$ cat src/rtl/regfile_scoreboard.sv
`default_nettype none
// ============================================================================
// Module      : regfile_scoreboard
// Description : Issue-stage scoreboard and interlock for the register file.
//               Keeps a pending-write counter per architectural register
//               (x0 excluded) and holds issue while a source operand still
//               has an outstanding write (read-after-write hazard).
// Ports       : clk, rst_n            - clock, asynchronous active-low reset
//               issue_*               - decoded instruction offered for issue
//               issue_ready, stall    - issue handshake / pipeline stall
//               wb_valid, wb_rd       - writeback-stage register write
//               flush                 - squash all in-flight instructions
//               busy_vec              - per-register pending-write view
//               stall_cycles          - saturating stall-cycle statistic
//               underflow_err         - sticky writeback-without-pending flag
// Revision    : 1.0 - initial release
// ============================================================================
module regfile_scoreboard #(
  parameter int NUM_REGS = 32,
  parameter int ADDR_W   = 5,
  parameter int CNT_W    = 2,
  parameter int STAT_W   = 16
) (
  input  logic                clk,
  input  logic                rst_n,
  input  logic                issue_valid,
  output logic                issue_ready,
  input  logic [ADDR_W-1:0]   issue_rs1,
  input  logic [ADDR_W-1:0]   issue_rs2,
  input  logic                issue_rs1_used,
  input  logic                issue_rs2_used,
  input  logic [ADDR_W-1:0]   issue_rd,
  input  logic                issue_rd_we,
  input  logic                wb_valid,
  input  logic [ADDR_W-1:0]   wb_rd,
  input  logic                flush,
  output logic                stall,
  output logic [NUM_REGS-1:0] busy_vec,
  output logic [STAT_W-1:0]   stall_cycles,
  output logic                underflow_err
);

  localparam logic [CNT_W-1:0] c_cnt_max = '1;
  localparam logic [CNT_W-1:0] c_cnt_one = CNT_W'(1);

  // Read view of all counters; entry 0 is the hardwired-zero x0.
  logic [CNT_W-1:0] w_cnt [NUM_REGS];

  logic [CNT_W-1:0] w_rs1_cnt, w_rs2_cnt, w_rd_cnt, w_wb_cnt;
  logic             w_rs1_haz, w_rs2_haz, w_rd_full;
  logic             w_inc, w_dec, w_underflow;

  logic [STAT_W-1:0] stall_cycles_q, stall_cycles_d;
  logic              underflow_q, underflow_d;

  assign w_cnt[0]    = '0;
  assign busy_vec[0] = 1'b0;

  always_comb begin
    w_rs1_cnt = w_cnt[issue_rs1];
    w_rs2_cnt = w_cnt[issue_rs2];
    w_rd_cnt  = w_cnt[issue_rd];
    w_wb_cnt  = w_cnt[wb_rd];

    // A writeback retiring the last pending write of a source resolves the
    // hazard in the same cycle because the register file is write-first.
    w_rs1_haz = issue_rs1_used && (issue_rs1 != '0) && (w_rs1_cnt != '0) &&
                !(wb_valid && (wb_rd == issue_rs1) && (w_rs1_cnt == c_cnt_one));
    w_rs2_haz = issue_rs2_used && (issue_rs2 != '0) && (w_rs2_cnt != '0) &&
                !(wb_valid && (wb_rd == issue_rs2) && (w_rs2_cnt == c_cnt_one));

    // A full destination counter can still accept if a writeback to the same
    // register frees a slot this cycle (net change zero).
    w_rd_full = issue_rd_we && (issue_rd != '0) && (w_rd_cnt == c_cnt_max) &&
                !(wb_valid && (wb_rd == issue_rd));

    issue_ready = !flush && !w_rs1_haz && !w_rs2_haz && !w_rd_full;
    stall       = issue_valid && !issue_ready;

    w_inc       = issue_valid && issue_ready && issue_rd_we && (issue_rd != '0);
    // Writebacks in a flush cycle are discarded outright.
    w_dec       = !flush && wb_valid && (wb_rd != '0) && (w_wb_cnt != '0);
    w_underflow = !flush && wb_valid && (wb_rd != '0) && (w_wb_cnt == '0);
  end

  generate
    for (genvar i = 1; i < NUM_REGS; i++) begin : g_cnt
      localparam logic [ADDR_W-1:0] c_idx = ADDR_W'(i);
      logic [CNT_W-1:0] cnt_q, cnt_d;

      always_comb begin
        cnt_d = cnt_q;
        if (flush) begin
          cnt_d = '0;
        end else begin
          // Increment and decrement on the same register cancel out.
          if (w_inc && (issue_rd == c_idx)) cnt_d = cnt_d + c_cnt_one;
          if (w_dec && (wb_rd == c_idx))    cnt_d = cnt_d - c_cnt_one;
        end
      end

      always_ff @(posedge clk or negedge rst_n) begin
        if (!rst_n) cnt_q <= '0;
        else        cnt_q <= cnt_d;
      end

      assign w_cnt[i]    = cnt_q;
      assign busy_vec[i] = |cnt_q;
    end
  endgenerate

  always_comb begin
    stall_cycles_d = stall_cycles_q;
    if (stall && (stall_cycles_q != '1)) stall_cycles_d = stall_cycles_q + 1'b1;
    underflow_d = underflow_q | w_underflow;
  end

  always_ff @(posedge clk or negedge rst_n) begin
    if (!rst_n) begin
      stall_cycles_q <= '0;
      underflow_q    <= 1'b0;
    end else begin
      stall_cycles_q <= stall_cycles_d;
      underflow_q    <= underflow_d;
    end
  end

  assign stall_cycles  = stall_cycles_q;
  assign underflow_err = underflow_q;

endmodule
`default_nettype wire

$ cat config.mk
export PLATFORM = ihp-sg13g2
export DESIGN_NAME = regfile_scoreboard
export DESIGN_NICKNAME = d
export VERILOG_FILES = /design/src/rtl/regfile_scoreboard.sv
export SDC_FILE = /design/constraint.sdc
export NUM_CORES = 1
export LEC_CHECK = 0
export ABC_CLOCK_PERIOD_IN_PS = 2600
export BUFFER_PORTS_ARGS = -buffer_cell sg13g2_buf_2
export CAP_MARGIN = 20
export CORE_MARGIN = 24
export CORE_UTILIZATION = 60
export CTS_CLUSTER_SIZE = 4
export DETAILED_ROUTE_END_ITERATION = 8
export PLACE_DENSITY_LB_ADDON = 0.08
export SETUP_SLACK_MARGIN = 0.2
export SLEW_MARGIN = 20
export SYNTH_ARGS = -nofsm -noshare
export SYNTH_HDL_FRONTEND = slang
export SYNTH_SLANG_ARGS = --single-unit
$ cat constraint.sdc
create_clock -name clk -period 2.6 [get_ports clk]
set_input_delay 0.39 -clock clk [delete_from_list [all_inputs] [get_ports clk]]
set_output_delay 0.39 -clock clk [all_outputs]
set_load 0.01 [all_outputs]
* Word level (Yosys, flattened, before mapping) *
Index checks and enable logic that the tools add are counted.

word-level totals
  flip-flop bits (word level) = 79
  bits in latches = 0
  bits in writable memories = 0
  memory bits (read-only) = 0
  bits of input ports = 28
  memories kept = 0

cells by class
  add/sub/neg operators = 63
  multipliers = 0
  divide/modulo/power cells = 0
  order comparisons = 4
  equality and inequality tests = 69
  shift-type cells = 0
  mux-type cells = 136
  bitwise gates (word level) = 5
  reductions and logical operators = 135

operator list
  kind                                                                   number
  2-bit two-way mux                                                      132
  5-bit equality test, second input constant                             32
  1-bit logical AND                                                      88
  5-bit by 4-bit equality test with 1-bit output, second input constant  16
  2-bit by 1-bit adder with 2-bit output, second input constant          31
  2-bit OR reduction                                                     31
  2-bit by 1-bit subtractor with 2-bit output, second input constant     31
  2-bit binary-select mux with 5-bit select                              4
  5-bit by 3-bit equality test with 1-bit output, second input constant  8
  6-bit >= comparator, second input constant                             4
  5-bit NOT with 6-bit output                                            4
  5-bit by 2-bit equality test with 1-bit output, second input constant  4
  5-bit nonzero test                                                     4
  16-bit by 1-bit adder with 16-bit output, second input constant        1
  16-bit inequality test, second input constant                          1
  5-bit equality test                                                    3
  5-bit by 1-bit equality test with 1-bit output, second input constant  2
  1-bit logical NOT                                                      8
  2-bit nonzero test                                                     3
  2-bit by 1-bit equality test with 1-bit output, second input constant  2
  2-bit equality test, second input constant                             1
  2-bit logical NOT                                                      1
  1-bit bitwise OR                                                       1

* Logic depth before layout (Yosys ltp) *
Gate-level depths: netlist of the first run.

  depth after elaboration = 21
  depth in mapped cells = 14
  mapped depth without buffers = 9

* Least setup slack after synthesis of the first run *
OpenSTA, ideal clock, no wires.

  path type = in2out
  from = input issue_rs2[1]
  to = output stall
  arrival time = 1.631 ns
  setup slack = 0.579 ns
  stages = 13
  path buffers = 5
  path through = buf_16 buf_16 mux2_1 mux4_1 nor3_2 nor4_2 and3_1 buf_8 or3_1 buf_8 inv_16 buf_8 nor2_1

between the ends
  longest elaborated chain between the ends = 13
  elaborated cells between the ends (all ways) = 19

ends and longest elaborated chain
  what                                                   RTL line  text
  start, declared                                        29        input logic [ADDR_W-1:0] issue_rs2,
  5-bit NOT with 6-bit output (not written as such)      61        w_rs2_cnt = w_cnt[issue_rs2];
  2-bit binary-select mux with 5-bit select              61
  2-bit two-way mux (not written as such) (2 in series)  61
  2-bit by 1-bit equality test with 1-bit output         70        !(wb_valid && (wb_rd == issue_rs2) && (w_rs2_cnt == c_cnt_one));
  1-bit logical AND                                      70
  1-bit logical NOT                                      70
  1-bit logical AND (*)                                  69        w_rs2_haz = issue_rs2_used && (issue_rs2 != '0) && (w_rs2_cnt != '0) &&
  1-bit logical NOT (*)                                  77        issue_ready = !flush && !w_rs1_haz && !w_rs2_haz && !w_rd_full;
  1-bit logical AND (*) (2 in series)                    77
  via issue_ready                                        27        output logic issue_ready,
  1-bit logical NOT (*)                                  78        stall = issue_valid && !issue_ready;
  1-bit logical AND (*)                                  78
  end, declared                                          37        output logic stall,

Mark *: on every way through the listed nets, which the timed path passes. The rest lies on a longest branch. The select of a mux whose other input is x is not followed.

* Worst setup path in the final report of the first run *
  from = input issue_rd[1]
  to = output issue_ready

between the ends
  longest elaborated chain between the ends = 9
  elaborated cells between the ends (all ways) = 14

ends and longest elaborated chain
  what                                                   RTL line  text
  start, declared                                        32        input logic [ADDR_W-1:0] issue_rd,
  5-bit NOT with 6-bit output (not written as such)      62        w_rd_cnt = w_cnt[issue_rd];
  2-bit binary-select mux with 5-bit select              62
  2-bit two-way mux (not written as such) (2 in series)  62
  2-bit equality test                                    74        w_rd_full = issue_rd_we && (issue_rd != '0) && (w_rd_cnt == c_cnt_max) &&
  1-bit logical AND                                      74
  1-bit logical AND (*)                                  74
  1-bit logical NOT (*)                                  77
  1-bit logical AND (*)                                  77
  end, declared                                          27

Mark *: on every way between the ends. The rest lies on a longest branch, timed or not. The select of a mux whose other input is x is not followed.

==> results_dict.tcl, run 1 <==
set metrics [dict create \
    critPathSlowestCell "sg13g2_or3_2" \
    syn-cell-area_sq_mm 0.0137 \
    post_synth_main_area_contributors "sg13g2_dfrbpq_1 (28%), sg13g2_mux4_1 (11%), sg13g2_mux2_1 (5.6%)" \
    nWellTaps 0 \
    antenna_violations_before_repair 0 \
    critical_path_most_common_cell "sg13g2_buf_2" \
    cts_inserted_buffers 17 \
    worst_hold_startpoint "stall_cycles[3]" \
    synth_warnings 1 \
    grtUsageTotal 0.113 \
    cts.sinks 79 \
    finish.net_count 984 \
    max_fanout_violation_count 1 \
    cts_clock_pin_slew_for_the_worst_setup_and_hold_paths_ns 0.03 \
    reg2reg_from "g_cnt[28].cnt_q[0]" \
    timing.critical_path.slowest_cell_delay_ns 0.27 \
    tightestPinTransition_ns 0.526 \
    synth_top_cell_by_area "sg13g2_dfrbpq_1" \
    post_synth_num_cell_types 35 \
    ys_seq_area_frac 0.283 \
    max-clock-path-buffers 2 \
    regToRegEndpoint "g_cnt[9].cnt_q[0]" \
    routabilityCongestion 0.577 \
    share_of_the_synthesized_area_in_the_top_cell_type 0.283 \
    timing.setup.critical_path_class "primary input to output pin" \
    slew_headroom 0.790 \
    synth_area_per_cell_sq_um 15.8 \
    placementRows 39 \
    ant_nets 0 \
    buffer_cell_driving_the_clock_tree_root "sg13g2_buf_8" \
    outcome "finished with violations" \
    drt_iter0_drc 653 \
    die_area_sq_mm 0.0396 \
    setup.worst_path.end_class "output pin" \
    worst-r2r-cell-count 11 \
    postSynthRegisterBits 79 \
    final_max_slew_viol_count 0 \
    initial_core_util 0.617 \
    cp_data_arrival_time_ns 1.98 \
    metal2_usage 0.290 \
    io_pins 79 \
    die_x_um 199 \
    reported_max_cap_violation_count 0 \
    final_non_filler_cell_total 955 \
    syn_to_final_growth_pct 7.32 \
    timing.critical_path.cells "buf_2, buf_8, xnor2_1, nand4_1, o21ai_1, nor4_2, or3_1, or3_2, inv_16, buf_2, buf_2" \
    rrSetupSlack_ns 0.40 \
    rsz_0062_raised_after_global_routing "no" \
    place_hpwl_mm 27.2 \
    maximum_ir_drop_on_the_vdd_rail_mv 13.0 \
    final_layout_size_suffix_gt1_frac 0.149 \
    drt_pass1_iterations 5 \
    die_height_um 199 \
    powerDensity_mw_per_mm2 236 \
    finalWirelength_mm 33.8 \
    postLayoutCellArea_sq_mm 0.0147 \
    path_delay_family "simple AND/OR/NAND/NOR gates" \
    nFillCells 1121 \
    failed_checks "max-fanout violations" \
    setup_viol 0 \
    io_buffer_count 77 \
    route.detailed.drc 0 \
    startpoint_type "primary input" \
    setup-tns-final_ns 0 \
    synthesis.nets 893 \
    antennaDiodeCount 0 \
    final.setup.worst_slack_ns 0.230 \
    crit_buf_inv 5 \
    groute.layer.metal4.usage 0.00225 \
    cts.hold.buffers_added 0 \
    globalRoutemetal3Util 0.175 \
    worst-endpoint-required_ns 2.21 \
    crit_fanout 8 \
    min_period_over_period 0.912 \
    core_area_sq_mm 0.0222 \
    grt.busiest_layer "Metal2" \
    routed_wire_length_per_instance_um 35.3 \
    ctsHtreeMaxLevel 4 \
    cts_tree "done" \
    numPlacedInstances 936 \
    pre_cts_slack_ns -0.0489 \
    hp-class "flop to flop" \
    finalHoldViolations 0 \
    routed_via_density 7.40 \
    grt_pass1_wl_mm 51.0 \
    whs_ns 0.291 \
    vias 7065 \
    clk_latency_ns 0.30 \
    number_of_logic_stages_on_the_critical_path_including_buffering 11 \
    placement.cell_area_sq_mm 0.0139 \
    final_period_minus_worst_setup_slack_ns 2.37 \
    power.static_leakage_uw 0.555 \
    worstHoldPathCells 1 \
    grt_overflow 0 \
    timing.clock.skew_ns 0.0133 \
    netlist_instances 865 \
    grt_pass1_vias 6923 \
    holdPathEnd "stall_cycles[3]" \
    fmax_ghz 0.422 \
    pin_count_of_the_biggest_net_entering_global_routing 17 \
]
## worst max-delay path by stage
stage | endpoint | startpoint | slack [ns]
after floorplan | stall | issue_rs2[1] | 0.58
after global placement | stall_cycles[13] | issue_rs1[0] | 0.03
after detailed placement | stall_cycles[13] | issue_rs1[0] | -0.05
after CTS | issue_ready | issue_rs2[1] | 0.21
after global routing | issue_ready | issue_rd[0] | 0.20
final | issue_ready | issue_rd[1] | 0.23
## cell usage in the layout (no fill, tap or decap), drive strengths merged, types with 9 or more instances in the layout
| master | Yosys | routed |
|---|---|---|
| nand3 | 49 | 49 |
| mux2 | 42 | 42 |
| nand3b | 9 | 9 |
| nand2b | 25 | 25 |
| buf | 109 | 198 |
| o21ai | 46 | 46 |
| a21oi | 47 | 47 |
| or2 | 49 | 49 |
| mux4 | 41 | 41 |
| nor4 | 28 | 28 |
| and4 | 10 | 10 |
| a21o | 12 | 12 |
| nor3 | 30 | 30 |
| and2 | 21 | 21 |
| nor2b | 24 | 24 |
| xnor2 | 46 | 46 |
| inv | 13 | 14 |
| or3 | 12 | 12 |
| nand2 | 69 | 69 |
| dfrbpq | 79 | 79 |
| nor2 | 28 | 28 |
| nand4 | 31 | 31 |
| xor2 | 16 | 16 |
| and3 | 15 | 15 |
## metal layers
metal	wire, um	part of all wire	up-vias
Metal5	47	0.0014	-
Metal4	2500	0.074	4
Metal3	14700	0.43	357
Metal2	16500	0.49	3348
Metal1	-	-	3356
## registers in the layout (all words and copies together), names as in the netlist
register       flops
g_cnt.cnt_q       62
underflow_err      1
stall_cycles      16
## cell type report
cell class / instances / area [sq um] / share of cell area
repair buffers: 181 / 1610 / 0.110
tie cells: 1 / 7.26 / 0.000494
clock buffers: 17 / 749 / 0.0510
inverters: 13 / 99.8 / 0.00679
clock inverters: 1 / 5.44 / 0.000370
multi-input cells: 663 / 8350 / 0.568
flip-flops and latches: 79 / 3870 / 0.263
## cells in the mapped netlist
cell and n:
sg13g2_nand3_1 49, sg13g2_nor2b_1 24, sg13g2_buf_4 13, sg13g2_nand3b_1 9, sg13g2_nor4_1 14, sg13g2_a221oi_1 5, sg13g2_nand2_1 69, sg13g2_nor2_1 28
sg13g2_nand2b_1 25, sg13g2_nor4_2 14, sg13g2_buf_16 5, sg13g2_or3_1 12, sg13g2_o21ai_1 46, sg13g2_or2_1 49, sg13g2_buf_1 46, sg13g2_mux4_1 41
sg13g2_xnor2_1 46, sg13g2_dfrbpq_1 79, sg13g2_buf_8 16, sg13g2_nor3_1 23, sg13g2_and2_1 21, sg13g2_mux2_1 42, sg13g2_and4_1 10, sg13g2_tielo 1
sg13g2_nand4_1 31, sg13g2_or4_1 1, sg13g2_a22oi_1 7, sg13g2_buf_2 29, sg13g2_nor3_2 7, sg13g2_a21oi_1 47, sg13g2_inv_1 12, sg13g2_inv_16 1
sg13g2_xor2_1 16, sg13g2_and3_1 15, sg13g2_a21o_1 12
## through the flow
stage / util / power [uW]
2_1_floorplan: - / 2040
3_3_place_gp: 0.626 / 2140
3_5_place_dp: 0.626 / 2150
4_1_cts: 0.660 / 3480
5_1_grt: 0.662 / 3560
6_report: 0.662 / 3470
## cell families (layout without fill, tap and decap cells)
logic type	count (synthesis)	after routing	share of synthesized area
AND/OR/NAND/NOR	401	401	0.289
flip-flops	79	79	0.283
buffers and inverters	122	212	0.109
multiplexers	83	83	0.170
AO/OA/AOI/OAI	117	117	0.0836
XOR/XNOR	62	62	0.0657
other	1	1	0.000530
## what timing repair did
| action | in CTS | in global routing |
|---|---|---|
| gates resized for setup | 1 | 9 |
| pin swaps | 1 | 3 |
| endpoints found under the hold margin | 0 | 0 |
| setup endpoints to repair | 2 | 10 |
| setup buffers | 1 | 0 |
## power breakdown
| group | internal (uW) | switching [uW] |
|---|---|---|
| Clock | 921 | 403 |
| Sequential | 1700 | 37.1 |
| Combinational | 193 | 210 |
Power figures use the tool's default switching activity.
==> run 2, diff against run 1 <==
--- a/config.mk
+++ b/config.mk
@@ -5,11 +5,12 @@
 export SDC_FILE = /design/constraint.sdc
 export NUM_CORES = 1
 export LEC_CHECK = 0
-export ABC_CLOCK_PERIOD_IN_PS = 2600
+export ABC_CLOCK_PERIOD_IN_PS = 2000
 export BUFFER_PORTS_ARGS = -buffer_cell sg13g2_buf_2
 export CAP_MARGIN = 20
 export CORE_MARGIN = 24
-export CORE_UTILIZATION = 60
+export CORE_UTILIZATION = 57
+export CTS_BUF_LIST = sg13g2_buf_8
 export CTS_CLUSTER_SIZE = 4
 export DETAILED_ROUTE_END_ITERATION = 8
 export PLACE_DENSITY_LB_ADDON = 0.08
==> constraint.sdc (replaced) <==
create_clock -name clk -period 2 [get_ports clk]
set_input_delay 0.3 -clock clk [delete_from_list [all_inputs] [get_ports clk]]
set_output_delay 0.3 -clock clk [all_outputs]
set_load 0.01 [all_outputs]
==> run 2 against run 1 <==
Against the previous run:
- design area up 12%
- sequential share of layout area decreased by 2.2 points
- the run still ends with max-fanout violations unresolved
- non-clock buffer count increased by 120
- utilization is 4.2 points higher
- critical endpoint unchanged
- flip-flop and latch count unchanged
==> results_dict.tcl, run 2 (synthesized netlist as in run 1, its figures left out) <==
set metrics [dict create \
    reported_max_cap_violation_count 0 \
    layout_commonest_cell "sg13g2_buf_1" \
    routabilityCongestion 0.559 \
    timing.clock.skew_ns 0.0193 \
    routed_wire_length_per_instance_um 34.3 \
    max-clock-path-buffers 2 \
    max_fanout_violation_count 1 \
    antennaDiodeCount 0 \
    power_frac_clock 0.268 \
    grt_pass1_wl_mm 53.1 \
    startpoint_type "primary input" \
    nFillCells 1089 \
    placement.cell_area_sq_mm 0.0146 \
    max_flop_register "g_cnt.cnt_q" \
    io_buffer_count 77 \
    rsz_0062_raised_after_global_routing "yes" \
    final_max_slew_viol_count 0 \
    io_pins 79 \
    largest_reg_flops 62 \
    critPathSlowestCell "sg13g2_nor4_2" \
    nWellTaps 0 \
    timing.critical_path.cells "buf_2, buf_2, nor2b_1, a22oi_1, nand2_1, o21ai_1, nor4_2, or3_1, buf_8, inv_16, buf_16, buf_16" \
    finalWirelength_mm 36.8 \
    grt_pass1_vias 7281 \
    finalHoldViolations 0 \
    grt_overflow 0 \
    pin_count_of_the_biggest_net_entering_global_routing 17 \
    tightestPinTransition_ns 0.443 \
    buffer_cell_driving_the_clock_tree_root "sg13g2_buf_8" \
    maximum_ir_drop_on_the_vdd_rail_mv 5.80 \
    comb_power_share 0.166 \
    cts_clock_pin_slew_for_the_worst_setup_and_hold_paths_ns 0.03 \
    cts.hold.buffers_added 0 \
    route.detailed.drc 0 \
    drt_pass1_iterations 5 \
    timing.setup.critical_path_class "primary input to output pin" \
    powerDensity_mw_per_mm2 243 \
    cell_internal_pwr_uw 3190 \
    core_area_sq_mm 0.0234 \
    setup.worst_path.end_class "output pin" \
    vias 7705 \
    die_area_sq_mm 0.0412 \
    cts_inserted_buffers 17 \
    power.static_leakage_uw 0.557 \
    min_period_over_period 0.992 \
    cts_tree "done" \
    worst-endpoint-required_ns 1.70 \
    cts.sinks 79 \
    reg_power_frac 0.567 \
    die_height_um 203 \
    netSwitchingPower_uw 797 \
    ctsHtreeMaxLevel 4 \
    grtUsageTotal 0.112 \
    numPlacedInstances 998 \
    place_hpwl_mm 28.0 \
    sw_ratio 0.200 \
    routed_via_density 7.17 \
    final.setup.worst_slack_ns 0.0167 \
    finish.net_count 1104 \
    hp-class "flop to flop" \
    failed_checks "max-fanout violations" \
    crit_fanout 8 \
    final_non_filler_cell_total 1075 \
    pre_cts_slack_ns -0.233 \
    clk_latency_ns 0.25 \
    syn_to_final_growth_pct 20.0 \
    antenna_violations_before_repair 0 \
    final_period_minus_worst_setup_slack_ns 1.98 \
    timing.critical_path.slowest_cell_delay_ns 0.26 \
    fmax_ghz 0.504 \
    initial_core_util 0.586 \
    postLayoutCellArea_sq_mm 0.0164 \
    ant_nets 0 \
    final_layout_size_suffix_gt1_frac 0.274 \
    die_x_um 203 \
    outcome "finished with violations" \
    slew_headroom 0.823 \
    cp_data_arrival_time_ns 1.68 \
    mostFrequentLayoutCells "sg13g2_buf_1 (134), sg13g2_buf_2 (112), sg13g2_nand2_1 (66), sg13g2_dfrbpq_2 (57), sg13g2_buf_8 (54)" \
    placementRows 40 \
    drt_iter0_drc 724 \
    setup_viol 0 \
]
==> run 2: cell types whose count changed in the layout (fill, tap and decap cells not counted), sizes merged <==
cell  delta
buf    +120
==> run 2: area by class of cell <==
cell class	instances	area [sq um]	area share
Multi-Input combinational cell	663	8550	0.520
Sequential cell	79	3970	0.242
Timing Repair Buffer	301	3400	0.207
Clock buffer	17	401	0.0244
Inverter	13	99.8	0.00607
Tie cell	1	7.26	0.000441
Clock inverter	1	5.44	0.000331
==> run 2: what timing repair did <==
action / in CTS / in global routing
setup endpoints to repair: 67 / 78
pin swaps: 21 / 47
setup buffers: 34 / 25
gates resized for setup: 79 / 80
endpoints found under the hold margin: 0 / 0
==> run 2: per-layer routing <==
layer | track usage | vias up | wire length, um
Metal4 | 0.00562 | 11 | 2710
Metal5 | 0 | - | 95
Metal2 | 0.269 | 3627 | 17600
Metal3 | 0.184 | 458 | 16400
Metal1 | - | 3609 | -
==> run 2: path summary, 6_finish.rpt <==
path                                    startpoint                 end  slack, ns  depth (start not counted)
worst min register to register       underflow_err       underflow_err       0.29                          1
worst max-delay path                  issue_rs1[2]         issue_ready       0.02                         12
max in group asynchronous                    rst_n  g_cnt[25].cnt_q[0]       1.09                          4
min in group asynchronous                    rst_n     stall_cycles[9]       0.32                          1
worst max register to register  g_cnt[20].cnt_q[0]     stall_cycles[5]       0.08                         15
worst min-delay path                 underflow_err       underflow_err       0.29                          1
==> run 2: critical path, delay by kind of cell <==
family / cells / cell delay, ns
AO/OA/AOI/OAI: 2 / 0.16
buffers and inverters: 6 / 0.56
AND/OR/NAND/NOR: 4 / 0.66
==> run 2: metrics by stage <==
| step | setup TNS [ns] | utilization | hold slack (ns) | power (uW) |
|---|---|---|---|---|
| 3_3_place_gp | -4.44 | 0.625 | 0.278 | 2820 |
| 3_5_place_dp | -7.01 | 0.625 | 0.281 | 2830 |
| 5_1_grt | -0.229 | 0.704 | 0.275 | 4110 |
| 4_1_cts | 0 | 0.667 | 0.286 | 3920 |
| 6_report | 0 | 0.704 | 0.289 | 3990 |
| 2_1_floorplan | 0 | - | 0.289 | 2660 |
==> run 2: power groups by stage <==
stage,Clock (uW),Combinational [uW],Sequential [uW]
final,1070,661,2260
after global routing,1140,699,2270
after CTS,1080,583,2260
after detailed placement,0,553,2280
after global placement,0,543,2270
after floorplan,0,379,2280
==> run 3, diff against run 2 <==
--- a/config.mk
+++ b/config.mk
@@ -13,7 +13,7 @@
 export CTS_BUF_LIST = sg13g2_buf_8
 export CTS_CLUSTER_SIZE = 4
 export DETAILED_ROUTE_END_ITERATION = 8
-export PLACE_DENSITY_LB_ADDON = 0.08
+export PLACE_DENSITY = 0.85
 export SETUP_SLACK_MARGIN = 0.2
 export SLEW_MARGIN = 20
 export SYNTH_ARGS = -nofsm -noshare
==> run 3 against run 2 <==
Against the previous run:
- the run still ends with max-fanout violations unresolved
- design area down 0.50%
- first-iteration DRC count up 9.5%
- flip-flop and latch count unchanged
- total power about the same
- worst setup slack worse by 0.0049 ns
- die area unchanged
- critical path type unchanged
- critical endpoint is now stall
==> results_dict.tcl, run 3 (synthesized netlist as in run 1, its figures left out) <==
set metrics [dict create \
    slew_headroom 0.826 \
    final_non_filler_cell_total 1065 \
    place_hpwl_mm 26.9 \
    initial_core_util 0.586 \
    maximum_ir_drop_on_the_vdd_rail_mv 3.49 \
    crit_fanout 6 \
    drt_iter0_drc 793 \
    final_core_utilization 0.700 \
    routed_wire_length_per_instance_um 36.8 \
    power.static_leakage_uw 0.585 \
    die_height_um 203 \
    finalWirelength_mm 39.2 \
    max-clock-path-buffers 2 \
    setup_viol 0 \
    cts.sinks 79 \
    reported_max_cap_violation_count 0 \
    buffer_cell_driving_the_clock_tree_root "sg13g2_buf_8" \
    min_period_over_period 0.994 \
    startpoint_type "primary input" \
    failed_checks "max-fanout violations" \
    outcome "finished with violations" \
    power_frac_clock 0.265 \
    setup-tns-final_ns 0 \
    netSwitchingPower_uw 806 \
    nWellTaps 0 \
    finalHoldViolations 0 \
    ant_nets 0 \
    routabilityCongestion 0.550 \
    rsz_0062_raised_after_global_routing "yes" \
    placementRows 40 \
    totalPowerFinal_uw 3990 \
    cp_data_arrival_time_ns 1.69 \
    timing.setup.critical_path_class "primary input to output pin" \
    io_pins 79 \
    powerDensity_mw_per_mm2 244 \
    max_fanout_violation_count 1 \
    cts.hold.buffers_added 0 \
    reg_power_frac 0.567 \
    finish.net_count 1094 \
    route.detailed.drc 0 \
    drt_pass1_iterations 5 \
    comb_power_share 0.168 \
    timing.clock.skew_ns 0.00647 \
    ctsHtreeMaxLevel 4 \
    sw_ratio 0.202 \
    final_layout_size_suffix_gt1_frac 0.271 \
    numPlacedInstances 988 \
    clk_latency_ns 0.23 \
    vias 8141 \
    grt_overflow 0 \
    antenna_violations_before_repair 0 \
    max_flop_register "g_cnt.cnt_q" \
    cell_internal_pwr_uw 3190 \
    syn_to_final_growth_pct 19.4 \
    cts_clock_pin_slew_for_the_worst_setup_and_hold_paths_ns 0.03 \
    layout_commonest_cell "sg13g2_buf_1" \
    largest_reg_flops 62 \
    mostFrequentLayoutCells "sg13g2_buf_1 (129), sg13g2_buf_2 (105), sg13g2_nand2_1 (67), sg13g2_dfrbpq_2 (55), sg13g2_buf_8 (51)" \
    cts_inserted_buffers 17 \
    fmax_ghz 0.503 \
    pin_count_of_the_biggest_net_entering_global_routing 17 \
    final_period_minus_worst_setup_slack_ns 1.99 \
    grtUsageTotal 0.111 \
    cts_tree "done" \
    die_area_sq_mm 0.0412 \
    hp-class "flop to flop" \
    worst-endpoint-required_ns 1.70 \
    grt_pass1_wl_mm 52.5 \
    whs_ns 0.293 \
    core_area_sq_mm 0.0234 \
    antennaDiodeCount 0 \
    io_buffer_count 77 \
    final_max_slew_viol_count 0 \
    grt_pass1_vias 7271 \
    die_x_um 203 \
    routed_via_density 7.64 \
    setup.worst_path.end_class "output pin" \
    tightestPinTransition_ns 0.435 \
]
==> run 3: per-layer routing <==
metal   part of all wire  vias to the layer above  wire length [um]  global-route usage
Metal1                 -                     3576                 -                   -
Metal2              0.46                     3819             18100               0.278
Metal3              0.40                      729             15800               0.167
Metal4              0.13                       17              5170              0.0104
Metal5            0.0027                        -               104            0.000503
==> run 3: path summary, 6_finish.rpt <==
path	cells past startpoint	end	slack, ns	startpoint
worst max-delay path	13	stall	0.01	issue_rd[1]
worst min-delay path	1	underflow_err	0.29	underflow_err
worst max register to register	13	g_cnt[4].cnt_q[0]	0.05	g_cnt[18].cnt_q[1]
worst min register to register	1	underflow_err	0.29	underflow_err
max in group asynchronous	3	stall_cycles[5]	1.11	rst_n
min in group asynchronous	1	g_cnt[5].cnt_q[1]	0.31	rst_n
==> run 3: metrics by stage <==
step / cell area [sq um] / setup WS, ns
floorplan: 13700 / 0.200
global placement: 14500 / -0.122
detailed placement: 14500 / -0.229
CTS: 15500 / 0.143
global route: 16400 / -0.0465
finish: 16400 / 0.0118
==> run 3: cell type report <==
type	instances	area, sq um
Multi-Input combinational cell	663	8540
Fill cell	981	7010
Sequential cell	79	3970
Timing Repair Buffer	291	3330
Clock buffer	17	401
Inverter	13	99.8
Tie cell	1	7.26
Clock inverter	1	5.44
==> run 3: what timing repair did <==
action,CTS,global route
setup buffers,25,34
pin swaps,16,54
endpoints found under the setup margin,67,79
gates resized for setup,92,80
==> run 3: worst max-delay path: stages <==
cell           delay (ns)
sg13g2_buf_16        0.06
sg13g2_buf_16        0.07
sg13g2_buf_1         0.09
sg13g2_buf_8         0.10
sg13g2_mux4_1        0.23
sg13g2_mux4_1        0.18
sg13g2_nor2_2        0.04
sg13g2_or3_1         0.18
sg13g2_or3_1         0.18
sg13g2_buf_8         0.10
sg13g2_inv_16        0.03
sg13g2_nor2_2        0.03
sg13g2_buf_2         0.09
==> run 3: power by group through the flow <==
stage / sequential (uW) / clock, uW / combinational [uW]
2_1_floorplan: 2280 / 0 / 379
3_3_place_gp: 2280 / 0 / 547
3_5_place_dp: 2280 / 0 / 558
4_1_cts: 2260 / 1050 / 587
5_1_grt: 2270 / 1110 / 703
6_report: 2260 / 1060 / 673
